Note: the PDK is modified. The flow below ran on IHP SG13G2 with a modified .lib file, in which the cells' delays, pin capacitances and power were randomly rescaled. The results are therefore not those of the original IHP SG13G2. The other PDK files (.lef, .gds, wire RC) are unchanged.

--- src/rtl/conv_job_sequencer.sv ---
// conv_job_sequencer
//   Queues convolution jobs for a single XNOR convolution engine and runs
//   them one at a time. A job is launched with a one-cycle run pulse. While
//   it is active, the engine's zero-based SRAM/WMEM addresses are relocated
//   by that job's base addresses. Completion is reported on a valid/ready
//   port that carries the tag, a start-failure flag and a saturating count
//   of cycles from launch to busy fall.
//
// Ports
//   clk, reset_b                        clock, async active-low reset
//   job_valid/job_ready                 job push handshake
//   job_in_base/out_base/w_base, job_id per-job bases and tag
//   done_valid/done_ready               completion handshake
//   done_id, done_err, done_cycles      completion report (held until taken)
//   acc_run, acc_busy                   engine launch pulse / busy status
//   acc_rd/wr/w_addr, acc_we            engine-side addresses and write enable
//   sram_rd/wr_addr, wmem_rd_addr       relocated addresses
//   sram_we                             write enable, gated to active states
//   idle                                FIFO empty and sequencer idle
//   jobs_done                           completed-job counter (wraps)
module conv_job_sequencer #(
    parameter int ADDR_W   = 12,
    parameter int DEPTH    = 4,
    parameter int ID_W     = 4,
    parameter int START_TO = 8
) (
    input  logic              clk,
    input  logic              reset_b,
    input  logic              job_valid,
    output logic              job_ready,
    input  logic [ADDR_W-1:0] job_in_base,
    input  logic [ADDR_W-1:0] job_out_base,
    input  logic [ADDR_W-1:0] job_w_base,
    input  logic [ID_W-1:0]   job_id,
    output logic              done_valid,
    input  logic              done_ready,
    output logic [ID_W-1:0]   done_id,
    output logic              done_err,
    output logic [15:0]       done_cycles,
    output logic              acc_run,
    input  logic              acc_busy,
    input  logic [ADDR_W-1:0] acc_rd_addr,
    input  logic [ADDR_W-1:0] acc_wr_addr,
    input  logic [ADDR_W-1:0] acc_w_addr,
    input  logic              acc_we,
    output logic [ADDR_W-1:0] sram_rd_addr,
    output logic [ADDR_W-1:0] sram_wr_addr,
    output logic [ADDR_W-1:0] wmem_rd_addr,
    output logic              sram_we,
    output logic              idle,
    output logic [15:0]       jobs_done
);
    localparam int PTR_W = $clog2(DEPTH);
    localparam int TO_W  = $clog2(START_TO + 1);

    // One-hot so every status output decodes from a single state flop.
    typedef enum logic [4:0] {
        S_IDLE      = 5'b00001,
        S_LAUNCH    = 5'b00010,
        S_WAIT_BUSY = 5'b00100,
        S_RUN       = 5'b01000,
        S_REPORT    = 5'b10000
    } state_t;

    state_t state;

    logic [ADDR_W-1:0] fifo_in  [DEPTH];
    logic [ADDR_W-1:0] fifo_out [DEPTH];
    logic [ADDR_W-1:0] fifo_w   [DEPTH];
    logic [ID_W-1:0]   fifo_id  [DEPTH];
    logic [PTR_W-1:0]  wr_ptr;
    logic [PTR_W-1:0]  rd_ptr;
    logic [PTR_W:0]    count;
    logic              full;
    logic              empty;
    logic              push;
    logic              pop;

    logic [ADDR_W-1:0] act_in_base;
    logic [ADDR_W-1:0] act_out_base;
    logic [ADDR_W-1:0] act_w_base;
    logic [ID_W-1:0]   act_id;
    logic [TO_W-1:0]   wait_cnt;
    logic [15:0]       cycles;
    logic [15:0]       cycles_inc;

    assign full      = (count == (PTR_W + 1)'(DEPTH));
    assign empty     = (count == '0);
    assign job_ready = ~full;
    assign push      = job_valid & ~full;
    assign pop       = (state == S_IDLE) & ~empty;

    always_ff @(posedge clk) begin
        if (push) begin
            fifo_in[wr_ptr]  <= job_in_base;
            fifo_out[wr_ptr] <= job_out_base;
            fifo_w[wr_ptr]   <= job_w_base;
            fifo_id[wr_ptr]  <= job_id;
        end
    end

    // Pointers are exactly PTR_W bits wide, so they wrap at DEPTH naturally.
    always_ff @(posedge clk or negedge reset_b) begin
        if (!reset_b) begin
            wr_ptr <= '0;
            rd_ptr <= '0;
            count  <= '0;
        end else begin
            if (push) wr_ptr <= wr_ptr + 1'b1;
            if (pop)  rd_ptr <= rd_ptr + 1'b1;
            case ({push, pop})
                2'b10:   count <= count + 1'b1;
                2'b01:   count <= count - 1'b1;
                default: count <= count;
            endcase
        end
    end

    assign cycles_inc = (cycles == 16'hFFFF) ? cycles : cycles + 16'd1;

    always_ff @(posedge clk or negedge reset_b) begin
        if (!reset_b) begin
            state        <= S_IDLE;
            act_in_base  <= '0;
            act_out_base <= '0;
            act_w_base   <= '0;
            act_id       <= '0;
            done_err     <= 1'b0;
            wait_cnt     <= '0;
            cycles       <= '0;
            jobs_done    <= '0;
        end else begin
            case (state)
                S_IDLE: begin
                    if (!empty) begin
                        state        <= S_LAUNCH;
                        act_in_base  <= fifo_in[rd_ptr];
                        act_out_base <= fifo_out[rd_ptr];
                        act_w_base   <= fifo_w[rd_ptr];
                        act_id       <= fifo_id[rd_ptr];
                        done_err     <= 1'b0;
                        wait_cnt     <= '0;
                        cycles       <= '0;
                    end
                end
                S_LAUNCH: begin
                    state  <= S_WAIT_BUSY;
                    cycles <= cycles_inc;
                end
                S_WAIT_BUSY: begin
                    cycles <= cycles_inc;
                    if (acc_busy) begin
                        state <= S_RUN;
                    end else if (wait_cnt == TO_W'(START_TO - 1)) begin
                        state    <= S_REPORT;
                        done_err <= 1'b1;
                    end else begin
                        wait_cnt <= wait_cnt + 1'b1;
                    end
                end
                S_RUN: begin
                    cycles <= cycles_inc;
                    if (!acc_busy) state <= S_REPORT;
                end
                S_REPORT: begin
                    if (done_ready) begin
                        state     <= S_IDLE;
                        jobs_done <= jobs_done + 16'd1;
                    end
                end
                default: state <= S_IDLE;
            endcase
        end
    end

    assign acc_run     = (state == S_LAUNCH);
    assign done_valid  = (state == S_REPORT);
    assign idle        = (state == S_IDLE) & empty;
    assign done_id     = act_id;
    assign done_cycles = cycles;

    assign sram_rd_addr = acc_rd_addr + act_in_base;
    assign sram_wr_addr = acc_wr_addr + act_out_base;
    assign wmem_rd_addr = acc_w_addr + act_w_base;
    assign sram_we      = acc_we & ((state == S_WAIT_BUSY) | (state == S_RUN));

endmodule

--- config.mk ---
export PLATFORM = ihp-sg13g2
export DESIGN_NAME = conv_job_sequencer
export DESIGN_NICKNAME = d
export VERILOG_FILES = /design/src/rtl/conv_job_sequencer.sv
export SDC_FILE = /design/constraint.sdc
export NUM_CORES = 1
export LEC_CHECK = 0
export ABC_AREA = 0
export BUFFER_PORTS_ARGS = -buffer_cell sg13g2_buf_2
export CORE_ASPECT_RATIO = 0.9
export CORE_UTILIZATION = 58
export DETAILED_ROUTE_END_ITERATION = 7
export LIB_FILES = /design/modified/sg13g2_stdcell_typ_1p20V_25C.lib
export MAX_ROUTING_LAYER = Metal4
export PLACE_DENSITY = 0.82
export REMOVE_ABC_BUFFERS = 1
export SLEW_MARGIN = 20
export SYNTH_ARGS = -nofsm -noshare
export SYNTH_HDL_FRONTEND = slang
export SYNTH_SLANG_ARGS = --single-unit
export TNS_END_PERCENT = 50
--- constraint.sdc ---
create_clock -name clk -period 5.8 [get_ports clk]
set_input_delay 1.16 -clock clk [delete_from_list [all_inputs] [get_ports clk]]
set_output_delay 1.16 -clock clk [all_outputs]
set_load 0.005 [all_outputs]
--- ihp-sg13g2_excerpts/config.mk ---
# Excerpt of ihp-sg13g2/config.mk
# A value set with ?= is a default, which the design's own settings replace.
export DONT_USE_CELLS += \
sg13g2_lgcp_1 \
sg13g2_sighold \
sg13g2_slgcp_1 \
sg13g2_dfrbp_2
export IO_PLACER_V ?= Metal2
export IO_PLACER_H ?= Metal3
export MIN_ROUTING_LAYER    ?= Metal2
export MAX_ROUTING_LAYER    ?= Metal5
--- ihp-sg13g2_excerpts/tech.lef ---
# Excerpt of ihp-sg13g2/lef/sg13g2_tech.lef
LAYER Metal1
  TYPE ROUTING ;
  DIRECTION HORIZONTAL ;
  PITCH 0.42 ;
  WIDTH 0.16 ;
END Metal1
LAYER Metal2
  TYPE ROUTING ;
  DIRECTION VERTICAL ;
  PITCH 0.48 ;
  WIDTH 0.20 ;
END Metal2
LAYER Metal3
  TYPE ROUTING ;
  DIRECTION HORIZONTAL ;
  PITCH 0.42 ;
  WIDTH 0.20 ;
END Metal3
LAYER Metal4
  TYPE ROUTING ;
  DIRECTION VERTICAL ;
  PITCH 0.48 ;
  WIDTH 0.20 ;
END Metal4
LAYER Metal5
  TYPE ROUTING ;
  DIRECTION HORIZONTAL ;
  PITCH 0.42 ;
  WIDTH 0.20 ;
END Metal5
# Excerpt of ihp-sg13g2/lef/sg13g2_stdcell.lef
SITE CoreSite
  CLASS CORE ;
  SIZE 0.48 BY 3.78 ;
END CoreSite
--- ihp-sg13g2_excerpts/setRC.tcl ---
# Excerpt of ihp-sg13g2/setRC.tcl
# Resistance in kohm and capacitance in pF, per um of wire. Final timing uses extracted values instead.
set_layer_rc -layer Metal2 -resistance 2.53519E-03 -capacitance 1.69121E-04
set_layer_rc -layer Metal3 -resistance 1.54329E-03 -capacitance 1.82832E-04
set_layer_rc -layer Metal4 -resistance 6.31424E-04 -capacitance 1.66454E-04
set_layer_rc -layer Metal5 -resistance 6.84051E-04 -capacitance 8.57431E-05
set_wire_rc -signal -resistance 2.07259E-03 -capacitance 1.73072E-04
set_wire_rc -clock -resistance 2.48603E-03 -capacitance 1.44812E-04
--- ihp-sg13g2_excerpts/modified/cells.lib ---
/* Modified .lib (not the original IHP SG13G2 values) */
/* An excerpt, not the whole library; the values are the modified ones that the flow read. Cells:
   for some kinds of gate, the type with the most total area after synthesis (run 1). It also covers
   part of the worst setup path after layout (run 1). Delay tables are given for some arcs of that
   path, cut to the rows and columns near its slews and loads. Where several tables fit an arc's
   edges, the slowest sets its delay; tables that set no delay on this path are left out. Further
   tables are examples, with their first few index points only. Other cells, attributes and tables
   are omitted. */
/* /design/modified/sg13g2_stdcell_typ_1p20V_25C.lib (modified) */
library (sg13g2_stdcell_typ_1p20V_25C) {
  delay_model : table_lookup;
  capacitive_load_unit (1,pf);
  leakage_power_unit : "1pW";
  time_unit : "1ns";
  voltage_unit : "1V";
  input_threshold_pct_fall : 50;
  input_threshold_pct_rise : 50;
  nom_voltage : 1.2;
  output_threshold_pct_fall : 50;
  output_threshold_pct_rise : 50;
  slew_lower_threshold_pct_fall : 20;
  slew_lower_threshold_pct_rise : 20;
  slew_upper_threshold_pct_fall : 80;
  slew_upper_threshold_pct_rise : 80;
  power_lut_template (POWER_7x7ds1) {
    variable_1 : input_transition_time;
    variable_2 : total_output_net_capacitance;
  }
  lu_table_template (TIMING_DELAY_7x7ds1) {
    variable_1 : input_net_transition;
    variable_2 : total_output_net_capacitance;
  }
  power_lut_template (passive_POWER_7x1ds1) {
    variable_1 : input_transition_time;
  }
  cell (sg13g2_a21oi_1) {
    area : 9.072;
    cell_leakage_power : 128.214;
    pin (Y) {
      direction : "output";
      function : "!((A1*A2)+B1)";
    }
    pin (A1) {
      direction : "input";
      capacitance : 0.00430991;
    }
    pin (A2) {
      direction : "input";
      capacitance : 0.00436077;
    }
    pin (B1) {
      direction : "input";
      capacitance : 0.00411595;
    }
  }
  cell (sg13g2_a221oi_1) {
    area : 14.5152;
    pin (Y) {
      direction : "output";
      function : "!((A1*A2)+(B1*B2)+C1)";
      timing () {
        related_pin : "C1";
        timing_sense : negative_unate;
        timing_type : combinational;
        when : "(!A1 * !A2 * B1 * !B2)";
        cell_rise (TIMING_DELAY_7x7ds1) {
          index_1 ("0.0966, 0.174, 0.3294, 0.6408");
          index_2 ("0.001, 0.0234, 0.039");
          values ( \
            "0.182928, 0.533369, 0.767704", \
            "0.224049, 0.599106, 0.833204", \
            "0.281256, 0.725181, 0.970609", \
            "0.36056, 0.925716, 1.21176" \
          );
        }
      }
    }
    pin (A1) {
      direction : "input";
      capacitance : 0.00424217;
    }
    pin (A2) {
      direction : "input";
      capacitance : 0.00429353;
    }
    pin (B1) {
      direction : "input";
      capacitance : 0.00418208;
    }
    pin (B2) {
      direction : "input";
      capacitance : 0.00431944;
    }
    pin (C1) {
      direction : "input";
      capacitance : 0.00408394;
    }
  }
  cell (sg13g2_and2_1) {
    area : 9.072;
    cell_leakage_power : 154.123;
    pin (X) {
      direction : "output";
      function : "(A*B)";
      timing () {
        related_pin : "A";
        timing_sense : positive_unate;
        timing_type : combinational;
        cell_rise (TIMING_DELAY_7x7ds1) {
          index_1 ("0.0186, 0.0966, 0.174");
          index_2 ("0.001, 0.0234");
          values ( \
            "0.105413, 0.21478", \
            "0.156595, 0.26751", \
            "0.190181, 0.30241" \
          );
        }
      }
    }
    pin (A) {
      direction : "input";
      capacitance : 0.00361044;
    }
    pin (B) {
      direction : "input";
      capacitance : 0.00360129;
    }
  }
  cell (sg13g2_buf_1) {
    area : 7.2576;
    cell_leakage_power : 210.705;
    pin (X) {
      direction : "output";
      function : "A";
    }
    pin (A) {
      direction : "input";
      capacitance : 0.00271607;
    }
  }
  cell (sg13g2_buf_2) {
    area : 9.072;
    pin (X) {
      direction : "output";
      function : "A";
      timing () {
        related_pin : "A";
        timing_sense : positive_unate;
        timing_type : combinational;
        cell_fall (TIMING_DELAY_7x7ds1) {
          index_1 ("0.174, 0.3294");
          index_2 ("0.001, 0.0468, 0.078");
          values ( \
            "0.208433, 0.31976, 0.380607", \
            "0.266314, 0.385825, 0.446572" \
          );
        }
      }
    }
    pin (A) {
      direction : "input";
      capacitance : 0.00314311;
    }
  }
  cell (sg13g2_dfrbpq_1) {
    area : 48.9888;
    cell_leakage_power : 561.568;
    pin (Q) {
      direction : "output";
      function : "IQ";
      timing () {
        related_pin : "CLK";
        timing_sense : non_unate;
        timing_type : rising_edge;
        cell_rise (TIMING_DELAY_7x7ds1) {
          index_1 ("0.0186, 0.0966, 0.174");
          index_2 ("0.001, 0.0234, 0.039");
          values ( \
            "0.292303, 0.41431, 0.495311", \
            "0.362561, 0.485643, 0.566861", \
            "0.410562, 0.533417, 0.614615" \
          );
        }
      }
    }
    pin (CLK) {
      direction : "input";
      capacitance : 0.00321283;
      internal_power () {
        rise_power (passive_POWER_7x1ds1) {
          index_1 ("0.0186, 0.0966, 0.174");
          values ( \
            "0.00806416, 0.00778216, 0.00780144" \
          );
        }
      }
    }
    pin (D) {
      direction : "input";
      capacitance : 0.00164676;
    }
    pin (RESET_B) {
      direction : "input";
      capacitance : 0.00590053;
    }
    ff (IQ,IQN) {
      clear : "RESET_B'";
      clocked_on : "CLK";
      next_state : "D";
    }
  }
  cell (sg13g2_inv_1) {
    area : 5.4432;
    cell_leakage_power : 68.6735;
    pin (Y) {
      direction : "output";
      function : "!(A)";
      timing () {
        related_pin : "A";
        timing_sense : negative_unate;
        timing_type : combinational;
        cell_rise (TIMING_DELAY_7x7ds1) {
          index_1 ("0.0186, 0.0966");
          index_2 ("0.001, 0.0234");
          values ( \
            "0.0277623, 0.114611", \
            "0.0537751, 0.171962" \
          );
        }
      }
    }
    pin (A) {
      direction : "input";
      capacitance : 0.00306817;
    }
  }
  cell (sg13g2_mux2_1) {
    area : 18.144;
    cell_leakage_power : 591.214;
    pin (X) {
      direction : "output";
      function : "(!S*A0)+(S*A1)";
      timing () {
        related_pin : "A0";
        timing_sense : positive_unate;
        timing_type : combinational;
        cell_rise (TIMING_DELAY_7x7ds1) {
          index_1 ("0.0186, 0.0966");
          index_2 ("0.001, 0.0234");
          values ( \
            "0.110423, 0.209128", \
            "0.16006, 0.25923" \
          );
        }
      }
      internal_power () {
        related_pin : "S";
        rise_power (POWER_7x7ds1) {
          index_1 ("0.0186, 0.0966");
          index_2 ("0.001, 0.0234");
          values ( \
            "0.00780602, 0.00813334", \
            "0.00772747, 0.00803819" \
          );
        }
      }
    }
    pin (A0) {
      direction : "input";
      capacitance : 0.00300299;
    }
    pin (A1) {
      direction : "input";
      capacitance : 0.00311538;
    }
    pin (S) {
      direction : "input";
      capacitance : 0.00545433;
    }
  }
  cell (sg13g2_nand2_1) {
    area : 7.2576;
    cell_leakage_power : 103.994;
    pin (Y) {
      direction : "output";
      function : "!(A*B)";
    }
    pin (A) {
      direction : "input";
      capacitance : 0.00285707;
    }
    pin (B) {
      direction : "input";
      capacitance : 0.00294834;
    }
  }
  cell (sg13g2_nand3b_1) {
    area : 12.7008;
    pin (Y) {
      direction : "output";
      function : "!(!A_N*B*C)";
      timing () {
        related_pin : "A_N";
        timing_sense : positive_unate;
        timing_type : combinational;
        cell_rise (TIMING_DELAY_7x7ds1) {
          index_1 ("0.174, 0.3294");
          index_2 ("0.001, 0.0234, 0.039");
          values ( \
            "0.135883, 0.21731, 0.271295", \
            "0.173359, 0.256733, 0.310236" \
          );
        }
      }
    }
    pin (A_N) {
      direction : "input";
      capacitance : 0.00220033;
    }
    pin (B) {
      direction : "input";
      capacitance : 0.00294336;
    }
    pin (C) {
      direction : "input";
      capacitance : 0.00295994;
    }
  }
  cell (sg13g2_nor2_1) {
    area : 7.2576;
    cell_leakage_power : 92.8743;
    pin (Y) {
      direction : "output";
      function : "!(A+B)";
      timing () {
        related_pin : "A";
        timing_sense : negative_unate;
        timing_type : combinational;
        cell_rise (TIMING_DELAY_7x7ds1) {
          index_1 ("0.0186, 0.0966");
          index_2 ("0.001, 0.0234, 0.039");
          values ( \
            "0.049918, 0.205771, 0.312608", \
            "0.0780766, 0.242808, 0.350004" \
          );
        }
      }
    }
    pin (A) {
      direction : "input";
      capacitance : 0.00349678;
    }
    pin (B) {
      direction : "input";
      capacitance : 0.00335692;
    }
  }
  cell (sg13g2_o21ai_1) {
    area : 9.072;
    cell_leakage_power : 221.62;
    pin (Y) {
      direction : "output";
      function : "!((A1+A2)*B1)";
      timing () {
        related_pin : "A1";
        timing_sense : negative_unate;
        timing_type : combinational;
        cell_rise (TIMING_DELAY_7x7ds1) {
          index_1 ("0.0186, 0.0966, 0.174");
          index_2 ("0.001, 0.0234, 0.039");
          values ( \
            "0.0949149, 0.31755, 0.469997", \
            "0.135395, 0.363565, 0.516414", \
            "0.161715, 0.402946, 0.556355" \
          );
        }
      }
    }
    pin (A1) {
      direction : "input";
      capacitance : 0.00394471;
    }
    pin (A2) {
      direction : "input";
      capacitance : 0.0039085;
    }
    pin (B1) {
      direction : "input";
      capacitance : 0.00375527;
    }
  }
  cell (sg13g2_or3_1) {
    area : 12.7008;
    cell_leakage_power : 267.011;
    pin (X) {
      direction : "output";
      function : "(A+B+C)";
      timing () {
        related_pin : "A";
        timing_sense : positive_unate;
        timing_type : combinational;
        cell_rise (TIMING_DELAY_7x7ds1) {
          index_1 ("0.0186, 0.0966");
          index_2 ("0.001, 0.0234");
          values ( \
            "0.106518, 0.218125", \
            "0.173979, 0.286237" \
          );
        }
      }
    }
    pin (A) {
      direction : "input";
      capacitance : 0.00350221;
    }
    pin (B) {
      direction : "input";
      capacitance : 0.0034123;
    }
    pin (C) {
      direction : "input";
      capacitance : 0.00324416;
    }
  }
  cell (sg13g2_tiehi) {
    area : 7.2576;
    cell_leakage_power : 70.8406;
    pin (L_HI) {
      direction : "output";
      function : "1";
    }
  }
  cell (sg13g2_xnor2_1) {
    area : 14.5152;
    cell_leakage_power : 321.366;
    pin (Y) {
      direction : "output";
      function : "!(A^B)";
      timing () {
        related_pin : "B";
        timing_sense : positive_unate;
        timing_type : combinational;
        when : "A";
        cell_rise (TIMING_DELAY_7x7ds1) {
          index_1 ("0.0966, 0.174");
          index_2 ("0.001, 0.0234, 0.039");
          values ( \
            "0.188622, 0.317085, 0.398312", \
            "0.228757, 0.3589, 0.440516" \
          );
        }
      }
      internal_power () {
        related_pin : "B";
        rise_power (POWER_7x7ds1) {
          index_1 ("0.0186, 0.0966");
          index_2 ("0.001, 0.0234");
          values ( \
            "0.00620463, 0.00617885", \
            "0.00594163, 0.00606459" \
          );
        }
      }
    }
    pin (A) {
      direction : "input";
      capacitance : 0.00725211;
    }
    pin (B) {
      direction : "input";
      capacitance : 0.00656392;
    }
  }
}
Results with the modified .lib:
* Use of the excerpt's cells after synthesis (run 1)
** Cells by type
- dfrbpq_1 :: count 249, area of all instances 12198.2 sq um
- mux2_1 :: count 195, area of all instances 3538.1 sq um
- xnor2_1 :: count 64, area of all instances 929.0 sq um
- o21ai_1 :: count 62, area of all instances 562.5 sq um
- nand2_1 :: count 58, area of all instances 420.9 sq um
- buf_1 :: count 53, area of all instances 384.7 sq um
- nor2_1 :: count 53, area of all instances 384.7 sq um
- a21oi_1 :: count 26, area of all instances 235.9 sq um
- and2_1 :: count 15, area of all instances 136.1 sq um
- inv_1 :: count 18, area of all instances 98.0 sq um
- nand3b_1 :: count 7, area of all instances 88.9 sq um
- or3_1 :: count 7, area of all instances 88.9 sq um
- a221oi_1 :: count 6, area of all instances 87.1 sq um
- buf_2 :: count 4, area of all instances 36.3 sq um
- tiehi :: count 1, area of all instances 7.3 sq um
- types not in the excerpt (21) :: count 176, area of all instances 3115.1 sq um
- total :: count 994, area of all instances 22311.4 sq um

* Cell delays on the worst setup path of the routed design (run 1)
Loads are pin plus wire capacitance. Wire resistance can move a delay away from a plain table lookup.
** Launch
- Kind :: in2out
- Input arrival :: 1.1600 ns
** Arc by arc
- buf_2 :: arc A->X, transitions rise->rise, wire delay to the input 0.0000 ns, input slew 0.0001 ns, fanout 4, output load 0.0254 pF, arc delay 0.1449 ns, arrival at the output 1.3050 ns
- a21oi_2 :: arc A1->Y, transitions rise->fall, wire delay to the input 0.0003 ns, input slew 0.1041 ns, fanout 3, output load 0.0139 pF, arc delay 0.1996 ns, arrival at the output 1.5049 ns
- a221oi_1 :: arc A2->Y, transitions fall->rise, wire delay to the input 0.0002 ns, input slew 0.1668 ns, fanout 2, output load 0.0136 pF, arc delay 0.5774 ns, arrival at the output 2.0825 ns
- a221oi_1 :: arc A1->Y, transitions rise->fall, wire delay to the input 0.0001 ns, input slew 0.4924 ns, fanout 1, output load 0.0035 pF, arc delay 0.3956 ns, arrival at the output 2.4783 ns
- buf_2 :: arc A->X, transitions fall->fall, wire delay to the input 0.0000 ns, input slew 0.3114 ns, fanout 2, output load 0.0205 pF, arc delay 0.3100 ns, arrival at the output 2.7883 ns
- a21o_1 :: arc B1->X, transitions fall->fall, wire delay to the input 0.0006 ns, input slew 0.0900 ns, fanout 3, output load 0.0106 pF, arc delay 0.3026 ns, arrival at the output 3.0915 ns
- nand3_1 :: arc A->Y, transitions fall->rise, wire delay to the input 0.0000 ns, input slew 0.1002 ns, fanout 1, output load 0.0043 pF, arc delay 0.0772 ns, arrival at the output 3.1687 ns
- nand3_1 :: arc B->Y, transitions rise->fall, wire delay to the input 0.0000 ns, input slew 0.0580 ns, fanout 4, output load 0.0247 pF, arc delay 0.2648 ns, arrival at the output 3.4335 ns
- a221oi_1 :: arc C1->Y, transitions fall->rise, wire delay to the input 0.0003 ns, input slew 0.2744 ns, fanout 1, output load 0.0033 pF, arc delay 0.3034 ns, arrival at the output 3.7372 ns
- nand3b_1 :: arc A_N->Y, transitions rise->rise, wire delay to the input 0.0000 ns, input slew 0.2452 ns, fanout 1, output load 0.0149 pF, arc delay 0.2040 ns, arrival at the output 3.9413 ns
- xnor2_1 :: arc B->Y, transitions rise->rise, wire delay to the input 0.0004 ns, input slew 0.1064 ns, fanout 1, output load 0.0041 pF, arc delay 0.2113 ns, arrival at the output 4.1531 ns
- buf_2 :: arc A->X, transitions rise->rise, wire delay to the input 0.0000 ns, input slew 0.1707 ns, fanout 1, output load 0.0094 pF, arc delay 0.2237 ns, arrival at the output 4.3768 ns
** End of the path
- Data arrival time :: 4.3769 ns
- Required time :: 4.6400 ns
- Setup slack :: 0.2631 ns

Results with the modified .lib:
==> flow_summary_export.csv, run 1 <==
group,metric,value,unit
route,first_pass_iters,4,
critical_path,crit_path_end_kind,"primary output",
floorplanning,coreArea,37400,µm²
clocking,post_cts_resized,0,
yosys,yosysWarnings,1,
yosys,synth.yosys.seq_area_share,54.7,%
floorplanning,dieArea,53400,µm²
route,vias,8048,
critical_path,crit_required,4.64,ns
route,wire_per_inst,28.1,µm
route,drc,0,
timing,drv_slew,0,
yosys,synth_top_area_share,54.7,%
floorplanning,start_util,59.6,%
yosys,yosysTopAreaCell,"dfrbpq_1",
timing,relSlewSlack,59.6,%
finish,layout.nets,1441,
clocking,cts_num_sinks,249,
critical_path,r2r_slack,2.17,ns
route,via_per_inst,5.92,
critical_path,crit_type,"primary input to primary output",
finish,fin_area,26600,µm²
yosys,yosysMostFrequentCell,"dfrbpq_1",
clocking,path_clk_slew,0.05,ns
clocking,cts_hold_buf,0,
job,cap_viol_max_count,0,
clocking,cts_buffers,41,
finish,final_util,71.1,%
finish,diodes,0,
clocking,cts_root_buffer,"buf_8",
finish,fin_cells,1359,
timing,fin_crit_sh,95.5,%
floorplanning,chipHeight,221,µm
grt,grt_max_degree,9,
pwr,vdd_ir_drop_max,0.00395,V
placement,port_buffers,159,
floorplanning,die_x,242,µm
critical_path,crit_fanout,4,
clocking,clk-insertion-delay-late,0.61,ns
yosys,syn_inst,994,
yosys,ys_top_cells_by_area,"dfrbpq_1 (55%), mux2_1 (16%), mux4_1 (6.8%)",
yosys,syn_area_per_cell,22.4,µm²
clocking,cts.path.max_buffers,3,
finish,area_growth,19.4,%
placement,placed_area,24900,µm²
floorplanning,taps,0,
timing,setup_tns,0,ns
yosys,synth_common_cells,"dfrbpq_1 (249), mux2_1 (195), xnor2_1 (64)",
timing,skew,0.0120,ns
critical_path,crit_arrival,4.38,ns
placement,dp_hpwl,29400,µm
timing,tightestPinTransition,1.01,ns
clocking,cts_tree,"built",
grt,grt-ovfl-total,0,
clocking,htreeDepth,3,
clocking,cts_setup_buffers,0,
grt,grt_pass1_vias,8663,
timing,period_minus_slack,5.54,ns
placement,place_inst,1315,
critical_path,startpoint_type,"primary input",
timing,rsz0062_at_grt,"true",
grt,grt_pass1_wl,59700,µm
timing,setup_violations,0,
run_status,status,"finished clean",
pwr,p_leak,1.21,µW
yosys,ys_ff_latch,249,
hold_path,hold_class,"flip-flop to flip-flop",
floorplanning,ioPinCount,160,
floorplanning,rows,48,
timing,hold_viol_final,0,
finish,drive_gt1_share,15.9,%
grt,grt.total_usage,13.0,%
route,wl,38200,µm
placement,gp_congestion,0.637,
timing,drv_fanout,0,
pwr,power.density,227,nW/µm²
yosys,syn_area,22300,µm²
route,antenna_left,0,
grt,antenna_found_initial,0,
yosys,synth_cell_types,36,
timing,fmax,181,MHz
route,drt_iter0_markers,276,
yosys,synth-main-ff-cell,"dfrbpq_1",
## critical path, cell delays in order
cell and delay, ns:
buf_2 0.14, a21oi_2 0.20, a221oi_1 0.58, a221oi_1 0.40, buf_2 0.31, a21o_1 0.30, nand3_1 0.08, nand3_1 0.26
a221oi_1 0.30, nand3b_1 0.20, xnor2_1 0.21, buf_2 0.22
## cell usage in the layout, fill, tap and decap left out, drive strengths merged
cell,netlist,final
inv,18,18
and2,15,15
nand3b,7,7
buf,63,269
xnor2,64,64
mux4,40,40
nand2,58,58
nor4,7,7
nor2,53,53
or2,8,8
a22oi,7,7
o21ai,62,62
a21oi,28,28
a221oi,6,6
nor2b,8,8
nor3,16,16
nand3,18,18
nand4,4,4
a21o,9,9
and4,5,5
tiehi,1,160
dfrbpq,249,249
mux2,196,196
and3,5,5
or3,7,7
nand2b,12,12
xor2,28,28
## sequential cells by signal (all words and copies together), names as in the netlist
| signal | cells |
|---|---|
| act_in_base | 12 |
| done_cycles | 16 |
| act_out_base | 12 |
| done_err | 1 |
| wait_cnt | 4 |
| fifo_w | 48 |
| fifo_out | 48 |
| fifo_id | 16 |
| fifo_in | 48 |
| act_w_base | 12 |
| rd_ptr | 2 |
| jobs_done | 16 |
| done_id | 4 |
| count | 3 |
| wr_ptr | 2 |
| state | 5 |
## cell type report
cell class | count | area [µm²]
flip-flops and latches | 249 | 12200
repair buffers | 226 | 1970
fillers | 1578 | 10800
tie cells | 160 | 1160
multi-input cells | 663 | 9490
inverters | 18 | 98.0
clock buffers | 43 | 1720
## kinds of logic (layout without fill, tap and decap cells)
family	Yosys count	in the layout	share of synthesized area, %
mux	236	236	22.8
buf+inv	81	287	2.76
xor+xnor	92	92	5.99
simple gates	223	223	8.82
other cells	1	160	0.0325
compound gates	112	112	4.95
flops	249	249	54.7
## routing by layer
metal	up-vias	GRT usage [%]	routed length, µm
Metal1	4346	-	-
Metal2	3627	23.7	21400
Metal3	75	14.8	16500
Metal4	0	0	288
Metal5	-	-	0
## stage by stage
stage	setup slack, ns	total power, µW	hold WS [ns]
floorplan	1.01	4570	0.493
global placement	0.173	4910	0.522
detailed placement	0.128	4990	0.528
CTS	0.114	6070	0.556
global route	-0.0538	6380	0.572
finish	0.263	6030	0.565
## power by group
part,switching (µW),internal (µW),total [µW]
clock network,546,524,1070
registers,371,2470,2840
logic,1020,1100,2120
## path summary, 6_finish.rpt
path | start | to | depth (start not counted)
max reg2reg | done_cycles[1] | done_cycles[10] | 10
min in group asynchronous | reset_b | act_in_base[8] | 1
min | wait_cnt[3] | wait_cnt[3] | 1
max | acc_w_addr[0] | wmem_rd_addr[11] | 12
min reg2reg | wait_cnt[3] | wait_cnt[3] | 1
max in group asynchronous | reset_b | done_cycles[8] | 4
(Power assumes the default switching activity.)
==> run 2, diff against run 1 <==
- CORE_ASPECT_RATIO: 0.9 -> 1.2
- CORE_MARGIN: default -> 20
- RECOVER_POWER: default -> 50
Results with the modified .lib:
==> flow_summary_export.csv, run 2 (synthesized netlist as in run 1, its figures left out) <==
group,metric,value,unit
floorplanning,start_util,59.0,%
job,cap_viol_max_count,0,
hold_path,min_from,"wait_cnt[3]",
route,drc,0,
finish,drive_gt1_share,13.5,%
timing,relSlewSlack,68.5,%
floorplanning,taps,0,
clocking,cts_num_sinks,249,
critical_path,worstRegToRegCells,11,
timing,drv_fanout,0,
clocking,path_clk_slew,0.05,ns
hold_path,holdPathStages,1,
run_status,status,"finished clean",
critical_path,crit_fanout,4,
clocking,post_cts_resized,0,
timing,fin_crit_sh,93.7,%
route,vias,8055,
placement,port_buffers,159,
critical_path,crit_required,4.64,ns
timing,drv_slew,0,
critical_path,startpoint_type,"primary input",
finish,reg.largest.list,"fifo_in x48, fifo_out x48, fifo_w x48",
route,metal2_length,21000,µm
timing,skew,0.0118,ns
grt,grt.total_usage,12.5,%
route,antenna_left,0,
placement,dp_hpwl,29200,µm
timing,period_minus_slack,5.44,ns
timing,setup_tns,0,ns
pwr,vdd_ir_drop_max,0.00292,V
floorplanning,ioPinCount,160,
route,wl,38100,µm
floorplanning,dieArea,55800,µm²
pwr,power.density,227,nW/µm²
timing,setup_violations,0,
floorplanning,rows,56,
finish,area_growth,18.9,%
pwr,p_leak,1.23,µW
placement,gp_congestion,0.670,
timing,hold_viol_final,0,
route,first_pass_iters,4,
floorplanning,chipHeight,255,µm
floorplanning,die_x,219,µm
critical_path,timing.rr.start,"done_cycles[1]",
placement,placed_area,24900,µm²
finish,final_cell_mix,"dfrbpq_1 (249), mux2_1 (195), tiehi (160)",
clocking,htreeDepth,3,
grt,grt_max_degree,9,
hold_path,hold_class,"flip-flop to flip-flop",
floorplanning,coreArea,37800,µm²
finish,fin_area,26500,µm²
clocking,cts_tree,"built",
critical_path,r2r-end,"done_cycles[6]",
route,via_per_inst,5.93,
finish,mostFrequentLayoutCell,"dfrbpq_1",
timing,tightestPinTransition,0.789,ns
critical_path,crit_path_end_kind,"primary output",
critical_path,crit_arrival,4.28,ns
clocking,clk-insertion-delay-late,0.60,ns
route,route.metal3.wl,16500,µm
clocking,cts_buffers,41,
grt,grt-ovfl-total,0,
grt,antenna_found_initial,0,
clocking,cts.path.max_buffers,3,
timing,rsz0062_at_grt,"false",
grt,grt_pass1_vias,8464,
critical_path,r2r_slack,1.85,ns
finish,diodes,0,
finish,layout.nets,1440,
timing,fmax,184,MHz
critical_path,crit_type,"primary input to primary output",
hold_path,whs_endpoint,"wait_cnt[3]",
route,wire_per_inst,28.1,µm
clocking,cts_root_buffer,"buf_8",
grt,grt_pass1_wl,59300,µm
route,dr_wl_metal4,641,µm
route,drt_iter0_markers,377,
-- run 2: cell count changes in the layout (fill, tap and decap cells not counted), sizes merged --
cell	change
buf	-1
-- run 2: worst max-delay path, cell delays in order --
cell and delay [ns]:
buf_2 0.15, a21oi_2 0.20, a221oi_1 0.52, a221oi_1 0.40, buf_4 0.30, a21o_1 0.31
nand3_1 0.08, nand3_1 0.26, a221oi_1 0.31, nand3b_1 0.18, xnor2_1 0.19, buf_2 0.21
-- run 2: cell type report --
type                       count  area (µm²)
timing repair buffer         225        1880
fill                        1638       11300
tie                          160        1160
sequential                   249       12200
multi-input combinational    663        9470
inverter                      18        98.0
clock buffer                  43        1720
-- run 2: report_power, final --
part | switching [µW] | internal, µW
Clock | 545 | 524
Combinational | 1000 | 1100
Sequential | 374 | 2470
Total | 1920 | 4090
-- run 2: per-stage QoR --
stage,util (%),total power (µW),std cells,worst slack (ns),hold slack [ns]
after floorplan,-,4570,1090,1.01,0.493
after global placement,65.8,4910,1314,0.327,0.514
after detailed placement,65.8,4980,1314,0.207,0.516
after CTS,70.3,6070,1357,0.197,0.544
after global routing,70.2,6360,1358,0.0755,0.570
final,70.2,6010,1358,0.365,0.540
-- run 2: what timing repair did --
item / 4_1_cts / 5_1_grt
endpoints found under the setup margin: 0 / 2
setup buffers: 0 / 1
hold buffers: 0 / 0
-- run 2: worst max path at each step --
stage	startpoint	to	slack [ns]	cells after the start
after floorplan	acc_w_addr[0]	wmem_rd_addr[11]	1.01	9
after global placement	acc_w_addr[0]	wmem_rd_addr[8]	0.33	10
after detailed placement	acc_w_addr[0]	wmem_rd_addr[8]	0.21	10
after CTS	acc_w_addr[0]	wmem_rd_addr[8]	0.20	10
after global routing	acc_w_addr[0]	wmem_rd_addr[11]	0.08	12
final	acc_w_addr[0]	wmem_rd_addr[11]	0.36	12
-- run 2: routing by layer --
layer,share of wire (%),track usage [%],vias up
Metal1,-,-,4327
Metal2,55,23.0,3617
Metal3,43,13.9,111
Metal4,1.7,0.0472,0
Metal5,0,-,-
